<file path="src/rtl/watch_pkg.sv">
// ============================================================================
// Module      : watch_pkg
// Description : Shared field limits, widths and increment helper for the watch
//               time datapath.
// Revision    : 1.0 - initial release
// ============================================================================
`default_nettype none

package watch_pkg;

    localparam int MSEC_MAX = 99;
    localparam int SEC_MAX  = 59;
    localparam int MIN_MAX  = 59;
    localparam int HOUR_MAX = 23;

    localparam int MSEC_W = 7;
    localparam int SEC_W  = 6;
    localparam int MIN_W  = 6;
    localparam int HOUR_W = 5;

    localparam int DEF_CLK_FREQ_HZ = 100_000_000;
    localparam int DEF_TICK_HZ     = 100;

    typedef enum logic [1:0] {
        REQ_SEC  = 2'd0,
        REQ_MIN  = 2'd1,
        REQ_HOUR = 2'd2
    } req_e;

    // Adds up to two unit increments and wraps at maxv; sum never exceeds maxv+2.
    function automatic logic [6:0] field_next(input logic [6:0] old_v,
                                              input logic       nat,
                                              input logic       man,
                                              input logic [6:0] maxv);
        logic [7:0] s;
        s = {1'b0, old_v} + {7'd0, nat} + {7'd0, man};
        if (s > {1'b0, maxv}) begin
            s = s - ({1'b0, maxv} + 8'd1);
        end
        return s[6:0];
    endfunction

endpackage

`default_nettype wire

</file>
<file path="src/rtl/watch_tick_gen.sv">
// ============================================================================
// Module      : watch_tick_gen
// Description : Clock divider producing a registered one-cycle tick every DIV
//               clock cycles, first tick DIV cycles after reset release.
// Revision    : 1.0 - initial release
// ============================================================================
`default_nettype none

module watch_tick_gen
    import watch_pkg::*;
#(
    parameter int DIV = DEF_CLK_FREQ_HZ / DEF_TICK_HZ
) (
    input  logic clk,
    input  logic rst,
    output logic o_tick
);

    localparam int              CW     = $clog2(DIV);
    localparam logic [CW-1:0]   c_LAST = CW'(DIV - 1);

    logic [CW-1:0] cnt_q;
    logic          tick_q;

    always_ff @(posedge clk or posedge rst) begin
        if (rst) begin
            cnt_q  <= '0;
            tick_q <= 1'b0;
        end else begin
            tick_q <= (cnt_q == c_LAST);
            if (cnt_q == c_LAST) begin
                cnt_q <= '0;
            end else begin
                cnt_q <= cnt_q + 1'b1;
            end
        end
    end

    assign o_tick = tick_q;

endmodule

`default_nettype wire

</file>
<file path="src/rtl/watch_time_dp.sv">
// ============================================================================
// Module      : watch_time_dp
// Description : Centisecond/second/minute/hour counter chain with per-field
//               manual increment on request rising edges.
//               Optional auto-repeat on held requests: WATCH_AUTOREPEAT_EN.
// Revision    : 1.0 - initial release
// ============================================================================
`default_nettype none

module watch_time_dp
    import watch_pkg::*;
#(
    parameter int CLK_FREQ_HZ  = DEF_CLK_FREQ_HZ,
    parameter int TICK_HZ      = DEF_TICK_HZ,
    parameter int INIT_HOUR    = 12,
    parameter int REPEAT_DELAY = 50,
    parameter int REPEAT_RATE  = 10
) (
    input  logic                clk,
    input  logic                rst,
    input  logic                i_sec_plus,
    input  logic                i_min_plus,
    input  logic                i_hour_plus,
    output logic [MSEC_W-1:0]   o_msec,
    output logic [SEC_W-1:0]    o_sec,
    output logic [MIN_W-1:0]    o_min,
    output logic [HOUR_W-1:0]   o_hour,
    output logic                o_tick
);

    localparam logic [HOUR_W-1:0] c_INIT_HOUR = 5'(INIT_HOUR);

    if (CLK_FREQ_HZ / TICK_HZ < 2 || INIT_HOUR < 0 || INIT_HOUR > HOUR_MAX ||
        REPEAT_DELAY < 1 || REPEAT_RATE < 1) begin : g_bad_cfg
        $error("watch_time_dp: invalid parameter configuration");
    end

    logic tick;

    watch_tick_gen #(
        .DIV (CLK_FREQ_HZ / TICK_HZ)
    ) u_tick_gen (
        .clk    (clk),
        .rst    (rst),
        .o_tick (tick)
    );

    logic [2:0] req;
    logic [2:0] prev_q;
    logic [2:0] rise;
    logic [2:0] man;

    assign req  = {i_hour_plus, i_min_plus, i_sec_plus};
    assign rise = req & ~prev_q;

`ifdef WATCH_AUTOREPEAT_EN
    localparam logic [15:0] c_DELAY = 16'(REPEAT_DELAY);
    localparam logic [15:0] c_RATE  = 16'(REPEAT_RATE);

    logic [2:0] rep;

    // hold_q saturates at c_DELAY; rate_q then paces the repeat stream.
    for (genvar g = 0; g < 3; g++) begin : g_repeat
        logic [15:0] hold_q;
        logic [15:0] rate_q;

        always_ff @(posedge clk or posedge rst) begin
            if (rst) begin
                hold_q <= '0;
                rate_q <= '0;
            end else if (!req[g] || rise[g]) begin
                hold_q <= '0;
                rate_q <= '0;
            end else if (tick) begin
                if (hold_q < c_DELAY) begin
                    hold_q <= hold_q + 16'd1;
                end else if (rate_q == c_RATE - 16'd1) begin
                    rate_q <= '0;
                end else begin
                    rate_q <= rate_q + 16'd1;
                end
            end
        end

        assign rep[g] = tick && req[g] && !rise[g] &&
                        ((hold_q == c_DELAY - 16'd1) ||
                         (hold_q == c_DELAY && rate_q == c_RATE - 16'd1));
    end

    assign man = rise | rep;
`else
    assign man = rise;
`endif

    logic [MSEC_W-1:0] msec_q, msec_d;
    logic [SEC_W-1:0]  sec_q,  sec_d;
    logic [MIN_W-1:0]  min_q,  min_d;
    logic [HOUR_W-1:0] hour_q, hour_d;
    logic              nat_s, nat_m, nat_h;

    // Carries come only from the natural chain; manual increments never ripple.
    assign nat_s = tick  && (msec_q == 7'(MSEC_MAX));
    assign nat_m = nat_s && (sec_q  == 6'(SEC_MAX));
    assign nat_h = nat_m && (min_q  == 6'(MIN_MAX));

    assign msec_d = field_next(msec_q, tick, 1'b0, 7'(MSEC_MAX));
    assign sec_d  = 6'(field_next({1'b0, sec_q},  nat_s, man[REQ_SEC],  7'(SEC_MAX)));
    assign min_d  = 6'(field_next({1'b0, min_q},  nat_m, man[REQ_MIN],  7'(MIN_MAX)));
    assign hour_d = 5'(field_next({2'b0, hour_q}, nat_h, man[REQ_HOUR], 7'(HOUR_MAX)));

    always_ff @(posedge clk or posedge rst) begin
        if (rst) begin
            prev_q <= '0;
            msec_q <= '0;
            sec_q  <= '0;
            min_q  <= '0;
            hour_q <= c_INIT_HOUR;
        end else begin
            prev_q <= req;
            msec_q <= msec_d;
            sec_q  <= sec_d;
            min_q  <= min_d;
            hour_q <= hour_d;
        end
    end

    assign o_msec = msec_q;
    assign o_sec  = sec_q;
    assign o_min  = min_q;
    assign o_hour = hour_q;
    assign o_tick = tick;

endmodule

`default_nettype wire

</file>
<file path="config.mk">
export PLATFORM = asap7
export DESIGN_NAME = watch_time_dp
export DESIGN_NICKNAME = d
export VERILOG_FILES = /design/src/rtl/watch_pkg.sv /design/src/rtl/watch_tick_gen.sv /design/src/rtl/watch_time_dp.sv
export SDC_FILE = /design/constraint.sdc
export NUM_CORES = 1
export LEC_CHECK = 0
export BUFFER_PORTS_ARGS = -buffer_cell BUFx4_ASAP7_75t_R
export CAP_MARGIN = 40
export CORE_ASPECT_RATIO = 1.75
export CORE_MARGIN = 2
export CORE_UTILIZATION = 50
export CORNER = TC
export DETAILED_ROUTE_END_ITERATION = 8
export PLACE_DENSITY = 0.83
export RECOVER_POWER = 100
export SYNTH_ARGS = -nofsm -noshare
export SYNTH_HDL_FRONTEND = slang
export SYNTH_SLANG_ARGS = --single-unit
</file>
<file path="constraint.sdc">
# times in ps, capacitances in fF
create_clock -name clk -period 483 [get_ports clk]
set_input_delay 96.6 -clock clk [delete_from_list [all_inputs] [get_ports clk]]
set_output_delay 96.6 -clock clk [all_outputs]
set_load 5 [all_outputs]
</file>
<file path="asap7_excerpts/config.mk">
# Excerpt of asap7/config.mk
# The design's config.mk overrides what is set with ?=.
export DONT_USE_CELLS          = *x1p*_ASAP7* *xp*_ASAP7*
export DONT_USE_CELLS          += SDF* ICG*
export IO_PLACER_H             ?= M4
export IO_PLACER_V             ?= M5
export MIN_ROUTING_LAYER       ?= M2
export MIN_CLK_ROUTING_LAYER   ?= M4
export MAX_ROUTING_LAYER       ?= M7
</file>
<file path="asap7_excerpts/tech.lef">
# Excerpt of asap7/lef/asap7_tech_1x_201209.lef
LAYER M1
  TYPE ROUTING ;
  DIRECTION VERTICAL ;
  PITCH 0.036 ;
  WIDTH 0.018 ;
END M1
LAYER M2
  TYPE ROUTING ;
  DIRECTION HORIZONTAL ;
  WIDTH 0.018 ;
  PITCH 0.045 0.036 ;
END M2
LAYER M3
  TYPE ROUTING ;
  DIRECTION VERTICAL ;
  PITCH 0.036 ;
  WIDTH 0.018 ;
END M3
LAYER M4
  TYPE ROUTING ;
  DIRECTION HORIZONTAL ;
  PITCH 0.048 ;
  WIDTH 0.024 ;
END M4
LAYER M5
  TYPE ROUTING ;
  DIRECTION VERTICAL ;
  PITCH 0.048 ;
  WIDTH 0.024 ;
END M5
LAYER M6
  TYPE ROUTING ;
  DIRECTION HORIZONTAL ;
  PITCH 0.064 ;
  WIDTH 0.032 ;
END M6
LAYER M7
  TYPE ROUTING ;
  DIRECTION VERTICAL ;
  PITCH 0.064 ;
  WIDTH 0.032 ;
  TYPE ROUTING ;
  DIRECTION VERTICAL ;
END M7
# Excerpt of asap7/lef/asap7sc7p5t_28_R_1x_220121a.lef
SITE asap7sc7p5t
  CLASS CORE ;
  SIZE 0.054 BY 0.270 ;
END asap7sc7p5t
</file>
<file path="asap7_excerpts/setRC.tcl">
# Excerpt of asap7/setRC.tcl
# Resistance in kohm and capacitance in fF, per um of wire. Final timing uses extracted values instead.
set_layer_rc -layer M2 -resistance 4.62311E-02 -capacitance 1.84542E-01
set_layer_rc -layer M3 -resistance 3.63251E-02 -capacitance 1.53955E-01
set_layer_rc -layer M4 -resistance 2.03083E-02 -capacitance 1.89434E-01
set_layer_rc -layer M5 -resistance 1.93005E-02 -capacitance 1.71593E-01
set_layer_rc -layer M6 -resistance 1.18619E-02 -capacitance 1.76146E-01
set_layer_rc -layer M7 -resistance 1.25311E-02 -capacitance 1.47030E-01
set_wire_rc -signal -resistance 3.23151E-02 -capacitance 1.73323E-01
set_wire_rc -clock -resistance 5.13971E-02 -capacitance 1.44549E-01
</file>
<file path="asap7_excerpts/cells.lib">
/* Parts of the Liberty data used for synthesis and timing (excerpt, values as in the source).
   Cells: for some kinds of gate, the type with the most total area after synthesis (run 1). Some
   cells of the worst setup path after layout (run 1) are included. Some of that path's arcs have
   their delay table, with only the index points near the path's slews and loads. Of an arc's
   conditions, only those that set its delay on the path are kept. Further tables are examples, with
   their first few index points only. Units and nominal conditions, the same in each file, are given
   once. Other cells, attributes and tables are omitted. */
/* asap7/lib/NLDM/asap7sc7p5t_INVBUF_RVT_TT_nldm_220122.lib.gz */
library (asap7sc7p5t_INVBUF_RVT_TT_nldm_211120) {
  delay_model : table_lookup;
  capacitive_load_unit (1,ff);
  leakage_power_unit : "1pW";
  time_unit : "1ps";
  voltage_unit : "1V";
  input_threshold_pct_fall : 50;
  input_threshold_pct_rise : 50;
  nom_temperature : 25;
  nom_voltage : 0.7;
  output_threshold_pct_fall : 50;
  output_threshold_pct_rise : 50;
  slew_lower_threshold_pct_fall : 10;
  slew_lower_threshold_pct_rise : 10;
  slew_upper_threshold_pct_fall : 90;
  slew_upper_threshold_pct_rise : 90;
  operating_conditions (PVT_0P7V_25C) {
    process : 1;
    temperature : 25;
    voltage : 0.7;
  }
  lu_table_template (delay_template_7x7_x1) {
    variable_1 : input_net_transition;
    variable_2 : total_output_net_capacitance;
  }
  cell (INVx1_ASAP7_75t_R) {
    area : 0.04374;
    leakage_power () {
      value : 51.1588;
    }
    pin (Y) {
      direction : output;
      function : "!A";
      max_capacitance : 46.08;
      timing () {
        related_pin : "A";
        timing_sense : negative_unate;
        timing_type : combinational;
        cell_fall (delay_template_7x7_x1) {
          index_1 ("20, 40, 80");
          index_2 ("0.72, 1.44");
          values ( \
            "10.1061, 13.3743", \
            "13.269, 17.8226", \
            "17.3575, 23.7179" \
          );
        }
      }
    }
    pin (A) {
      direction : input;
      capacitance : 0.619928;
      rise_capacitance : 0.619928;
      fall_capacitance : 0.619647;
    }
  }
}
/* asap7/lib/NLDM/asap7sc7p5t_SEQ_RVT_TT_nldm_220123.lib */
library (asap7sc7p5t_SEQ_RVT_TT_nldm_220123) {
  power_lut_template (passive_power_template_7x1) {
    variable_1 : input_transition_time;
  }
  cell (DFFASRHQNx1_ASAP7_75t_R) {
    area : 0.37908;
    leakage_power () {
      value : 288.555;
    }
    pin (QN) {
      direction : output;
      function : "IQN";
      max_capacitance : 46.08;
    }
    pin (CLK) {
      direction : input;
      capacitance : 0.462899;
      rise_capacitance : 0.462899;
      fall_capacitance : 0.461096;
      internal_power () {
        when : "(!D * !RESETN * !SETN * !QN)";
        rise_power (passive_power_template_7x1) {
          index_1 ("5, 10, 20");
          values ( \
            "0.267014, 0.264108, 0.259228" \
          );
        }
      }
    }
    pin (D) {
      direction : input;
      capacitance : 0.561679;
      rise_capacitance : 0.561679;
      fall_capacitance : 0.558755;
    }
    pin (RESETN) {
      direction : input;
      capacitance : 0.73979;
      rise_capacitance : 0.73979;
      fall_capacitance : 0.737324;
    }
    pin (SETN) {
      direction : input;
      capacitance : 1.07945;
      rise_capacitance : 1.07724;
      fall_capacitance : 1.07945;
    }
    ff (IQN,IQNN) {
      clear : "!SETN";
      clocked_on : "CLK";
      next_state : "!D";
      preset : "!RESETN";
    }
  }
}
/* asap7/lib/NLDM/asap7sc7p5t_SIMPLE_RVT_TT_nldm_211120.lib.gz */
library (asap7sc7p5t_SIMPLE_RVT_TT_nldm_211120) {
  lu_table_template (delay_template_7x7_x1) {
    variable_1 : input_net_transition;
    variable_2 : total_output_net_capacitance;
  }
  cell (AND3x1_ASAP7_75t_R) {
    area : 0.08748;
    pin (Y) {
      direction : output;
      function : "(A * B * C)";
      max_capacitance : 46.08;
      timing () {
        related_pin : "A";
        timing_sense : positive_unate;
        timing_type : combinational;
        cell_rise (delay_template_7x7_x1) {
          index_1 ("40, 80");
          index_2 ("1.44, 2.88, 5.76");
          values ( \
            "34.7693, 41.3084, 53.1461", \
            "41.366, 47.9587, 60.032" \
          );
        }
      }
    }
    pin (A) {
      direction : input;
      capacitance : 0.589755;
      rise_capacitance : 0.589102;
      fall_capacitance : 0.589755;
    }
    pin (B) {
      direction : input;
      capacitance : 0.553015;
      rise_capacitance : 0.553015;
      fall_capacitance : 0.541101;
    }
    pin (C) {
      direction : input;
      capacitance : 0.55229;
      rise_capacitance : 0.55229;
      fall_capacitance : 0.539277;
    }
  }
  cell (FAx1_ASAP7_75t_R) {
    area : 0.20412;
    pin (CON) {
      direction : output;
      function : "(!A * !B) + (!A * !CI) + (!B * !CI)";
      max_capacitance : 46.08;
      timing () {
        related_pin : "CI";
        timing_sense : negative_unate;
        timing_type : combinational;
        when : "(!A * B)";
        cell_rise (delay_template_7x7_x1) {
          index_1 ("20, 40");
          index_2 ("0.72, 1.44, 2.88");
          values ( \
            "23.0903, 28.9828, 40.3977", \
            "29.4827, 35.5839, 47.0042" \
          );
        }
      }
    }
    pin (SN) {
      direction : output;
      function : "(A * B * !CI) + (A * !B * CI) + (!A * B * CI) + (!A * !B * !CI)";
      max_capacitance : 46.08;
    }
    pin (A) {
      direction : input;
      capacitance : 1.82696;
      rise_capacitance : 1.82329;
      fall_capacitance : 1.82696;
    }
    pin (B) {
      direction : input;
      capacitance : 1.99671;
      rise_capacitance : 1.99586;
      fall_capacitance : 1.99671;
    }
    pin (CI) {
      direction : input;
      capacitance : 1.49446;
      rise_capacitance : 1.4923;
      fall_capacitance : 1.49446;
    }
  }
  cell (NOR2x1_ASAP7_75t_R) {
    area : 0.08748;
    pin (Y) {
      direction : output;
      function : "(!A * !B)";
      max_capacitance : 46.08;
      timing () {
        related_pin : "A";
        timing_sense : negative_unate;
        timing_type : combinational;
        cell_rise (delay_template_7x7_x1) {
          index_1 ("40, 80");
          index_2 ("2.88, 5.76");
          values ( \
            "27.3509, 39.1046", \
            "34.468, 48.3573" \
          );
        }
      }
    }
    pin (A) {
      direction : input;
      capacitance : 1.00136;
      rise_capacitance : 0.963743;
      fall_capacitance : 1.00136;
    }
    pin (B) {
      direction : input;
      capacitance : 1.01718;
      rise_capacitance : 1.01718;
      fall_capacitance : 1.01471;
    }
  }
  cell (OR3x1_ASAP7_75t_R) {
    area : 0.08748;
    leakage_power () {
      value : 98.7865;
    }
    pin (Y) {
      direction : output;
      function : "(A) + (B) + (C)";
      max_capacitance : 46.08;
      timing () {
        related_pin : "C";
        timing_sense : positive_unate;
        timing_type : combinational;
        cell_fall (delay_template_7x7_x1) {
          index_1 ("10, 20");
          index_2 ("1.44, 2.88, 5.76");
          values ( \
            "32.6708, 38.621, 48.8835", \
            "34.7543, 40.6799, 50.9759" \
          );
        }
      }
    }
    pin (A) {
      direction : input;
      capacitance : 0.591509;
      rise_capacitance : 0.591509;
      fall_capacitance : 0.589412;
    }
    pin (B) {
      direction : input;
      capacitance : 0.553062;
      rise_capacitance : 0.541743;
      fall_capacitance : 0.553062;
    }
    pin (C) {
      direction : input;
      capacitance : 0.553348;
      rise_capacitance : 0.540973;
      fall_capacitance : 0.553348;
    }
  }
  cell (XNOR2x2_ASAP7_75t_R) {
    area : 0.16038;
    pin (Y) {
      direction : output;
      function : "(A * B) + (!A * !B)";
      max_capacitance : 92.16;
      timing () {
        related_pin : "B";
        timing_sense : negative_unate;
        timing_type : combinational;
        when : "!A";
        cell_rise (delay_template_7x7_x1) {
          index_1 ("20, 40");
          index_2 ("1.44, 2.88, 5.76");
          values ( \
            "32.7222, 36.0274, 42.0367", \
            "37.669, 40.9712, 46.978" \
          );
        }
      }
    }
    pin (A) {
      direction : input;
      capacitance : 0.972655;
      rise_capacitance : 0.968393;
      fall_capacitance : 0.972655;
    }
    pin (B) {
      direction : input;
      capacitance : 0.940348;
      rise_capacitance : 0.940348;
      fall_capacitance : 0.83577;
    }
  }
  cell (XOR2x2_ASAP7_75t_R) {
    area : 0.16038;
    leakage_power () {
      value : 239.295;
    }
    pin (Y) {
      direction : output;
      function : "(A * !B) + (!A * B)";
      max_capacitance : 92.16;
    }
    pin (A) {
      direction : input;
      capacitance : 0.920837;
      rise_capacitance : 0.839147;
      fall_capacitance : 0.920837;
    }
    pin (B) {
      direction : input;
      capacitance : 0.972031;
      rise_capacitance : 0.972031;
      fall_capacitance : 0.964337;
    }
  }
}
</file>
**Use of the excerpt's cells after synthesis (run 1)**

Instances and area:

| library cell | number | total area (um^2) |
|---|---|---|
| DFFASRHQNx1 | 48 | 18.196 |
| XOR2x2 | 12 | 1.925 |
| OR3x1 | 19 | 1.662 |
| INVx1 | 37 | 1.618 |
| AND3x1 | 12 | 1.050 |
| XNOR2x2 | 5 | 0.802 |
| NOR2x1 | 8 | 0.700 |
| FAx1 | 3 | 0.612 |
| other types (20) | 88 | 8.675 |
| total | 232 | 35.240 |

**Slew, load and delay along the final worst setup path (run 1)**

Extracted parasitics: loads include the wires, and delays are computed at the effective capacitance, not at the whole load.

- Path type: reg2reg
- Clock arrival at the launching flip-flop: 56.0 ps

Arc by arc:

| library cell | arc | transitions | input wire delay (ps) | input slew (ps) | output load (fF) | cell delay (ps) | output arrival (ps) |
|---|---|---|---|---|---|---|---|
| DFFASRHQNx1 | CLK->QN | rise->fall | 0.0 | 24.3 | 4.07 | 79.0 | 134.9 |
| NOR2x1 | A->Y | fall->rise | 0.3 | 47.5 | 5.07 | 37.7 | 172.9 |
| AND3x1 | A->Y | rise->rise | 0.3 | 54.2 | 2.56 | 42.0 | 215.2 |
| INVx1 | A->Y | rise->fall | 0.4 | 29.6 | 0.69 | 11.4 | 227.0 |
| OR5x1 | D->Y | fall->fall | 0.1 | 11.9 | 1.32 | 50.0 | 277.0 |
| OR5x1 | D->Y | fall->fall | 0.1 | 20.8 | 1.60 | 53.3 | 330.4 |
| FAx1 | CI->CON | fall->rise | 0.1 | 23.2 | 2.44 | 37.9 | 368.4 |
| INVx1 | A->Y | rise->fall | 0.2 | 62.6 | 0.58 | 14.5 | 383.0 |
| OR3x1 | C->Y | fall->fall | 0.0 | 16.4 | 3.23 | 41.1 | 424.2 |
| XNOR2x2 | B->Y | fall->rise | 0.2 | 29.6 | 0.58 | 33.1 | 457.5 |
| AND2x2 | B->Y | rise->rise | 0.0 | 9.3 | 0.61 | 18.7 | 476.3 |
| AO21x1 | B->Y | rise->rise | 0.0 | 8.6 | 0.78 | 15.3 | 491.6 |

- Arrival time: 491.7 ps
- Data required time: 525.7 ps
- Path slack: 34.0 ps

==> results of run 1 <==
placed cells by master (no fill, tap or decap), drive strengths merged, types with 8 or more instances in the layout:
cell type,Yosys,layout
AND2,10,10
AND3,13,13
AO21,14,14
BUF,5,38
DFFASRHQN,48,48
INV,37,37
NOR2,8,8
OAI21,11,11
OR2,11,11
OR3,19,19
TIEHI,1,48
XOR2,12,12
final timing paths:
path                       slack, ps                      startpoint                        endpoint  cells after the start
min in group asynchronous        146                             rst             o_hour[4]$_DFF_PP0_                      2
min                               46                     i_hour_plus             prev_q[2]$_DFF_PP0_                      1
min reg2reg                       57  u_tick_gen.cnt_q[18]$_DFF_PP0_  u_tick_gen.cnt_q[18]$_DFF_PP0_                      1
max in group asynchronous        195                             rst             o_hour[2]$_DFF_PP1_                      2
max                               34             o_msec[6]$_DFF_PP0_             o_hour[3]$_DFF_PP1_                     11
max reg2reg                       34             o_msec[6]$_DFF_PP0_             o_hour[3]$_DFF_PP1_                     11
cell type report:
type	instances	area (um2)	share of cell area [%]
Clock buffer	7	0.860	1.99
Sequential cell	48	18.2	42.1
Inverter	37	1.62	3.74
Tie cell	48	2.10	4.86
Tap cell	80	2.33	5.40
Timing Repair Buffer	31	3.11	7.19
Multi-Input combinational cell	141	15.0	34.7
worst max-delay path, delay by kind of cell, from the launching register on:
family / cells / cell delay, ps
and+or+nand+nor: 6 / 243
AOI/OAI and AO/OA: 1 / 15
xor gates and xnor gates: 1 / 33
DFF: 1 / 79
adders and majority gates: 1 / 38
buffers and inverters: 2 / 26
through the flow:
| stage | worst slack (ps) | instance area, um2 |
|---|---|---|
| 4_1_cts | 33.1 | 43.3 |
| 2_1_floorplan | 56.2 | 37.3 |
| 3_3_place_gp | 43.2 | 42.4 |
| 3_5_place_dp | 35.4 | 42.4 |
| 6_report | 34.0 | 43.2 |
| 5_1_grt | 19.4 | 43.2 |
flip-flops by register name, summed over array words and instances, names as in the netlist:
name               flops
u_tick_gen.cnt_q      20
o_msec                 7
o_min                  6
o_sec                  6
o_hour                 5
prev_q                 3
u_tick_gen.o_tick      1
metal layers:
metal,routed length (um),global-route usage (%)
M2,188,8.76
M3,325,10.6
M4,37,1.60
M5,11,1.25
M6,0,0
M7,0,0
kinds of logic (layout without fill, tap and decap cells):
family,Yosys count,after routing
XOR/XNOR,17,17
other,1,48
AO/OA/AOI/OAI,38,38
AND/OR/NAND/NOR,82,82
buffers and inverters,42,75
flip-flops,48,48
adder cells (fa/ha/maj),4,4
power groups by stage:
| stage | Clock, uW | Combinational, uW | Sequential, uW |
|---|---|---|---|
| 6_report | 66.1 | 137 | 137 |
| 5_1_grt | 70.4 | 144 | 139 |
| 4_1_cts | 67.7 | 139 | 137 |
| 3_5_place_dp | 0 | 139 | 140 |
| 3_3_place_gp | 0 | 138 | 139 |
| 2_1_floorplan | 0 | 102 | 134 |
==> out/qor.txt, run 1 <==
Vias in the first global route - 2,139
Synth top cells by count - DFFASRHQNx1, INVx1, OR3x1
RD Place Congestion - 0.549
Hold_buf cts - 0
Crit-path max cell delay - 79 ps
Fin cells - 392
Simple logic cell fraction of the synthesized area - 21.5%
DIE AREA - 156 um2
Longest Clk Path Bufs - 2
Max Cap Viol - 0
Peak Freq - 2230 MHz
Slew headroom - -27.4%
Compound-gate portion of the synthesized area - 11.3%
Fin Setup TNS - 0 ps
Adder-cell share of the synthesized area - 2.11%
Status - finished, violations left
Via density - 5.69
Comb pwr share - 40.4%
Critical path class - reg -> reg
Most numerous cell in the Yosys netlist - DFFASRHQNx1
Yosys reg bits - 48
Post-CTS Setup Inserts - 0
CTS root buffer - BUFx4
Global-route wire length before repair - 970 um
Clock Latency Late Sink - 56 ps
Area contributors post-synth - DFFASRHQNx1, XOR2x2, OR3x1
Initial Util - 52.1%
Largest net degree at the start of global routing - 49
CTS tree - built
Register area share after synthesis - 51.6%
Filler cell count - 338
Utilization after layout - 63.9%
Worst Setup Start Kind - flop
Worst VDD drop - 2.39 mV
Resized Gates After CTS - 0
XOR/XNOR share of the synthesized area - 7.74%
Worst endpoint required time - 526 ps
Gr usage total - 4.60%
Vias - 2,229
Rows - 40
Final hold vios - 0
Post-synth ARST share - 100%
Clock Skew - 3.15 ps
Die extent in x - 10.3 um
Antenna Nets Post-Route - 0
Part of the power in registers - 40.2%
Pwr dens - 7870 mW/mm2
Clock transition at path regs - 24 ps
Wire per inst - 1.44 um
Placed instance count - 385
Initial DRC Count - 52
CP max-delay cell - DFFASRHQNx1
Sw Pwr - 130 uW
Clock power share - 19.4%
Distinct cells, synth - 28
Final Power - 340 uW
WHS - 46.1 ps
Ys flop type - DFFASRHQNx1
Share of cells above drive strength 1 - 27.2%
Net Sw Frac - 38.3%
Period Utilization, post-route - 93.0%
Die Y - 15.1 um
ANT cells - 0
Synth Instances - 232
CTS H-tree lvls - 2
CP max FO - 6
Mean Syn Cell Area - 0.152 um2
Synth Warn # - 1
Remaining DRCs - 0
Worst-margin pin slew - 408 ps
Hold WC Path Type - in -> reg
RSZ-0062 raised after global routing - no
Worst EP arrival - 492 ps
Area share of the largest cell type after synthesis - 51.6%
Cell taking the most area after synthesis - DFFASRHQNx1
Nets - 320
CP endpoint kind - flop
# port buffers - 29
DR pass1 iterations - 2
IO Pins - 30
Final critical-path required period - 449 ps
Total core area - 67.7 um2
Max-slew violations - 49
Routed wire length - 563 um
Int Pwr - 210 uW
Violated checks - max-slew violations
Final setup violating endpoints - 0
Number of CTS-inserted buffers - 5
Mapped Area - 35.2 um2
Dpl hpwl - 451 um
Worst-path cell chain - NOR2x1, AND3x1, INVx1, OR5x1, OR5x1, FAx1, INVx1, OR3x1, XNOR2x2, AND2x2, AO21x1
GRT overflow - 0
# clock sinks - 48
Largest family of logic cells by synthesized area - simple AND/OR/NAND/NOR gates
Leak pwr - 0.0311 uW
Syn-to-layout area delta - 22.6%
No activity file was read; power rests on OpenSTA's default activity.
==> run 2: changes to the inputs <==
CELL_PAD_IN_SITES_DETAIL_PLACEMENT = 1   (was unset)
CELL_PAD_IN_SITES_GLOBAL_PLACEMENT = 2   (was unset)
CORE_UTILIZATION = 43   (was 50)
PLACE_DENSITY = 0.95   (was 0.83)
clock period = 580 ps   (was 483 ps; I/O delays follow)
==> run 2 against run 1 <==
The run still ends with max-slew violations unresolved. Sequential power shrank 17%. First-iteration DRC count unchanged. Worst setup slack gained 77 ps. Critical path type unchanged. Largest power group is now combinational logic. Highest routed layer unchanged.
==> out/qor.txt, run 2 (synthesized netlist as in run 1, its figures left out) <==
Clock Latency Late Sink - 59 ps (+3 ps)
Worst endpoint required time - 621 ps (+95 ps)
Max Cap Viol - 0 (unchanged)
Worst VDD drop - 2.12 mV (-12%)
Die extent in x - 10.8 um (+4.8%)
Nets - 318 (-0.63%)
Vias in the first global route - 2,255 (+5.4%)
Sw Pwr - 113 uW (-13%)
Biggest register - u_tick_gen.cnt_q
CTS root buffer - BUFx4
Global-route wire length before repair - 1060 um (+9.5%)
Remaining DRCs - 0 (unchanged)
Gr usage total - 4.63% (+0.036 points)
Clock Skew - 4.55 ps (+1.40 ps)
Final critical-path required period - 469 ps (+20.0 ps)
Routed wire length - 642 um (+14%)
DIE AREA - 173 um2 (+11%)
Net Sw Frac - 39.5% (+1.2 points)
Crit-path max cell delay - 96 ps (+17 ps)
Via density - 5.71 (+0.42%)
RSZ-0062 raised after global routing - no
Longest Clk Path Bufs - 2 (unchanged)
# port buffers - 29 (unchanged)
Max-slew violations - 49 (unchanged)
Largest net degree at the start of global routing - 49 (unchanged)
Syn-to-layout area delta - 22.7% (about the same)
Filler cell count - 546 (+62%)
# clock sinks - 48 (unchanged)
CTS tree - built
Multi-input logic area - 15.0 um2 (unchanged)
Die Y - 16.0 um (+5.8%)
Clock transition at path regs - 27 ps (+2 ps)
Hold WC Path Type - reg -> reg
WHS - 59.5 ps (+13.4 ps)
Hold_buf cts - 0 (unchanged)
CTS H-tree lvls - 2 (unchanged)
Most frequent cells in the layout - DFFASRHQNx1, TIEHIx1, INVx1
DR pass1 iterations - 2 (unchanged)
Worst Setup Start Kind - flop
Initial Util - 45.0% (-7.1 points)
Sequential cell area - 18.2 um2 (unchanged)
Worst-path cell chain - AND3x1, AND3x1, INVx1, OR5x1, OR5x1, FAx1, INVx1, OR3x1, XNOR2x2, AND2x2, AO21x1
Rows - 43 (+7.5%)
Initial DRC Count - 52 (unchanged)
Wire per inst - 1.62 um (+13%)
Peak Freq - 2130 MHz (-4.3%)
Final Power - 286 uW (-16%)
CP endpoint kind - flop
Critical path class - reg -> reg
Vias - 2,267 (+1.7%)
Pwr dens - 6610 mW/mm2 (-16%)
Share of cells above drive strength 1 - 27.0% (-0.23 points)
Utilization after layout - 55.2% (-8.7 points)
CP max FO - 10 (+4)
Status - finished, violations left
Dpl hpwl - 502 um (+11%)
Final setup violating endpoints - 0 (unchanged)
Total core area - 78.4 um2 (+16%)
Fin Setup TNS - 0 ps (unchanged)
Antenna Nets Post-Route - 0 (unchanged)
Resized Gates After CTS - 0 (unchanged)
Slew headroom - -26.7% (+0.65 points)
Worst-margin pin slew - 405 ps (-2.08 ps)
Period Utilization, post-route - 80.9% (-12 points)
Clock power share - 19.6% (+0.2 points)
Number of CTS-inserted buffers - 5 (unchanged)
CP max-delay cell - DFFASRHQNx1
IO Pins - 30 (unchanged)
Part of the power in registers - 40.1% (about the same)
Comb pwr share - 40.4% (about the same)
Final hold vios - 0 (unchanged)
Delay-heaviest family, CP - simple AND/OR/NAND/NOR gates
ANT cells - 0 (unchanged)
Post-CTS Setup Inserts - 0 (unchanged)
Leak pwr - 0.0308 uW (-0.98%)
GRT overflow - 0 (unchanged)
Int Pwr - 173 uW (-18%)
RD Place Congestion - 0.558 (+1.8%)
Worst path bufs/invs - 2 (unchanged)
Number of flip-flops in the largest register - 20 (unchanged)
Worst EP arrival - 510 ps (+18 ps)
Violated checks - max-slew violations
run 2: cell count changes in the layout (fill, tap and decap cells not counted), sizes merged:
cell	delta
INV	+1
BUF	-2
run 2: final timing paths:
path	slack, ps	depth (start not counted)	endpoint	startpoint
worst max-delay path	111	11	o_hour[3]$_DFF_PP1_	o_msec[2]$_DFF_PP0_
worst min-delay path	60	1	u_tick_gen.cnt_q[18]$_DFF_PP0_	u_tick_gen.cnt_q[18]$_DFF_PP0_
worst max register to register	111	11	o_hour[3]$_DFF_PP1_	o_msec[2]$_DFF_PP0_
worst min register to register	60	1	u_tick_gen.cnt_q[18]$_DFF_PP0_	u_tick_gen.cnt_q[18]$_DFF_PP0_
max in group asynchronous	270	2	o_hour[2]$_DFF_PP1_	rst
min in group asynchronous	167	2	o_msec[2]$_DFF_PP0_	rst
run 2: area by class of cell:
cell class / count / share of cell area [%]
Tap cell: 86 / 5.80
Multi-Input combinational cell: 141 / 34.7
Sequential cell: 48 / 42.1
Clock inverter: 1 / 0.169
Inverter: 37 / 3.74
Tie cell: 48 / 4.86
Clock buffer: 7 / 1.82
Timing Repair Buffer: 29 / 6.84
run 2: layer usage:
metal	routed length (um)	track usage [%]
M7	0	0
M6	0	0
M5	16	1.56
M4	28	1.20
M3	365	10.7
M2	231	8.75
run 2: through the flow:
step	cells	worst slack (ps)	cell area, um2
global route	397	98.3	43.2
finish	397	111	43.2
detailed placement	389	119	42.4
floorplan	279	153	37.3
global placement	389	127	42.4
CTS	397	114	43.3
run 2: worst reg2reg max path, stage delays in order (launching register included):
cell         delay, ps
DFFASRHQNx1         96
AND3x1              42
AND3x1              34
INVx1               11
OR5x1               49
OR5x1               55
FAx1                39
INVx1               15
OR3x1               42
XNOR2x2             34
AND2x2              19
AO21x1              16
run 2: power groups by stage:
stage	Clock, uW	Sequential (uW)	Combinational, uW
2_1_floorplan	0	112	84.9
5_1_grt	59.6	116	121
3_3_place_gp	0	116	115
3_5_place_dp	0	117	117
4_1_cts	56.8	114	117
6_report	55.9	114	115
==> run 3: changes to the inputs <==
CORE_UTILIZATION = 40   (was 43)
PLACE_DENSITY = 0.92   (was 0.95)
clock period = 450 ps   (was 580 ps; I/O delays follow)
==> run 3 against run 2 <==
The run now ends clean. Sequential share of layout area down 0.83 points. Clock power up 25%. Critical path depth unchanged. Register-to-register slack worse by 90 ps. Non-clock buffer count up 10. Fmax up 9.2%. Critical endpoint unchanged. Largest cell class unchanged. Largest power group unchanged.
==> out/qor.txt, run 3 (synthesized netlist as in run 1, its figures left out) <==
Max Cap Viol - 0 (unchanged)
Hold WC Path Type - in -> reg
GRT overflow - 0 (unchanged)
DIE AREA - 182 um2 (+5.1%)
M3 Routed Length - 392 um (+7.4%)
Syn-to-layout area delta - 25.2%
Remaining DRCs - 0 (unchanged)
Via density - 5.60 (-2.0%)
# port buffers - 29 (unchanged)
Longest Clk Path Bufs - 2 (unchanged)
M4 Wirelength - 31 um (+11%)
Worst EP arrival - 473 ps (-37 ps)
Comb pwr share - 40.8% (+0.4 points)
Worst VDD drop - 1.76 mV (-17%)
Post-Place Setup Slack - 17.5 ps (-101 ps)
IO Pins - 30 (unchanged)
Rows - 45 (+4.7%)
Sw Pwr - 143 uW (+27%)
Share of cells above drive strength 1 - 29.3% (+2.3 points)
Part of the power in registers - 40.2% (about the same)
Resized Gates After CTS - 0 (unchanged)
Worst-margin pin slew - 179 ps (-226 ps)
Dpl hpwl - 531 um (+5.7%)
Routed wire length - 670 um (+4.4%)
Gr usage total - 4.62% (-0.017 points)
Leak pwr - 0.0323 uW (+4.7%)
Status - finished, final reports clean
Peak Freq - 2330 MHz (+9.2%)
Total core area - 85.3 um2 (+8.8%)
Final hold vios - 0 (unchanged)
CTS tree - built
CP endpoint kind - flop
Final Power - 365 uW (+28%)
Register-to-Register Path Depth - 11 (unchanged)
Final setup violating endpoints - 0 (unchanged)
Worst Setup Start Kind - flop
Number of CTS-inserted buffers - 5 (unchanged)
CP max FO - 5 (-5)
Vias in the first global route - 2,300 (+2.0%)
ANT cells - 0 (unchanged)
Die extent in x - 11.1 um (+2.3%)
Net Sw Frac - 39.0% (-0.42 points)
Fin Setup TNS - 0 ps (unchanged)
Filler cell count - 603 (+10%)
Initial Util - 41.3% (-3.7 points)
Largest net degree at the start of global routing - 40 (-18%)
Clock power share - 19.0% (-0.6 points)
Wire per inst - 1.63 um (+0.81%)
Period Utilization, post-route - 95.4% (+15 points)
Most frequent cells in the layout - DFFASRHQNx1, TIEHIx1, INVx1
Vias - 2,301 (+1.5%)
Pwr dens - 8280 mW/mm2 (+25%)
Final critical-path required period - 429 ps (-39.7 ps)
Max-slew violations - 0 (-100%)
RD Place Congestion - 0.551 (-1.4%)
DR pass1 iterations - 3 (+1)
Antenna Nets Post-Route - 0 (unchanged)
Worst endpoint required time - 494 ps (-127 ps)
Dpl cell area - 43.1 um2 (+1.7%)
Biggest register - u_tick_gen.cnt_q
Number of flip-flops in the largest register - 20 (unchanged)
Clock transition at path regs - 25 ps (-2 ps)
Highest Signal Layer - M5
Initial DRC Count - 53 (+1.9%)
M2 wire length - 227 um (-1.7%)
Clock Skew - 3.39 ps (-1.16 ps)
Die Y - 16.4 um (+2.8%)
Hold_buf cts - 0 (unchanged)
Clock Latency Late Sink - 57 ps (about the same)
Int Pwr - 223 uW (+29%)
Global-route wire length before repair - 1100 um (+3.2%)
RSZ-0062 raised after global routing - no
PnR worst setup slack - 20.7 ps (-90.3 ps)
Slew headroom - 44.0% (+71 points)
Hold Path Stages - 1 (unchanged)
Final instance area - 44.1 um2 (+2.0%)
CTS H-tree lvls - 2 (unchanged)
Nets - 328 (+3.1%)
# clock sinks - 48 (unchanged)
Critical path class - reg -> reg
WHS - 38.6 ps (-20.9 ps)
CTS root buffer - BUFx4
run 3: cell count changes in the layout (fill, tap and decap cells not counted), sizes merged:
cell  change
INV       -1
BUF      +11
run 3: metal layers:
layer	track usage, %	vias to the layer above
M1	-	883
M2	8.29	1315
M3	11.0	82
M4	1.23	21
M5	1.58	0
M6	0	0
M7	0	-
run 3: worst paths after layout:
check	startpoint	endpoint	slack (ps)
worst max-delay path	o_msec[6]$_DFF_PP0_	o_hour[3]$_DFF_PP1_	21
worst min-delay path	i_hour_plus	prev_q[2]$_DFF_PP0_	39
worst max register to register	o_msec[6]$_DFF_PP0_	o_hour[3]$_DFF_PP1_	21
worst min register to register	u_tick_gen.cnt_q[18]$_DFF_PP0_	u_tick_gen.cnt_q[18]$_DFF_PP0_	59
max in group asynchronous	rst	o_min[4]$_DFF_PP0_	268
min in group asynchronous	rst	o_msec[2]$_DFF_PP0_	54
run 3: power by group through the flow:
stage	registers, uW	clock network, uW	logic, uW
after floorplan	144	0	109
after global placement	150	0	149
after detailed placement	150	0	151
after CTS	147	71.6	151
after global routing	149	75.2	157
final	147	69.6	149
run 3: stage by stage:
step           instances  utilization (%)
6_report             411             51.7
4_1_cts              408             51.5
5_1_grt              411             51.7
3_3_place_gp         400             50.6
2_1_floorplan        279                -
3_5_place_dp         400             50.6
run 3: what timing repair did:
item	CTS	global route
setup endpoints to repair	0	1
hold endpoints to repair	0	0
setup buffers	0	3
run 3: area by class of cell:
class	count	area, um2	share of cell area (%)
Clock buffer	8	0.831	1.88
Inverter	37	1.62	3.67
Multi-Input combinational cell	141	15.0	34.0
Sequential cell	48	18.2	41.2
Tap cell	90	2.62	5.95
Tie cell	48	2.10	4.76
Timing Repair Buffer	39	3.75	8.49
run 3: worst max-delay path: stages, from the launching register on:
cell         delay, ps
DFFASRHQNx1         80
NOR2x1              23
AND3x1              35
INVx1               10
OR5x1               50
OR5x1               55
FAx1                37
INVx1               15
OR3x1               41
XNOR2x2             34
AND2x2              20
AO21x1              15
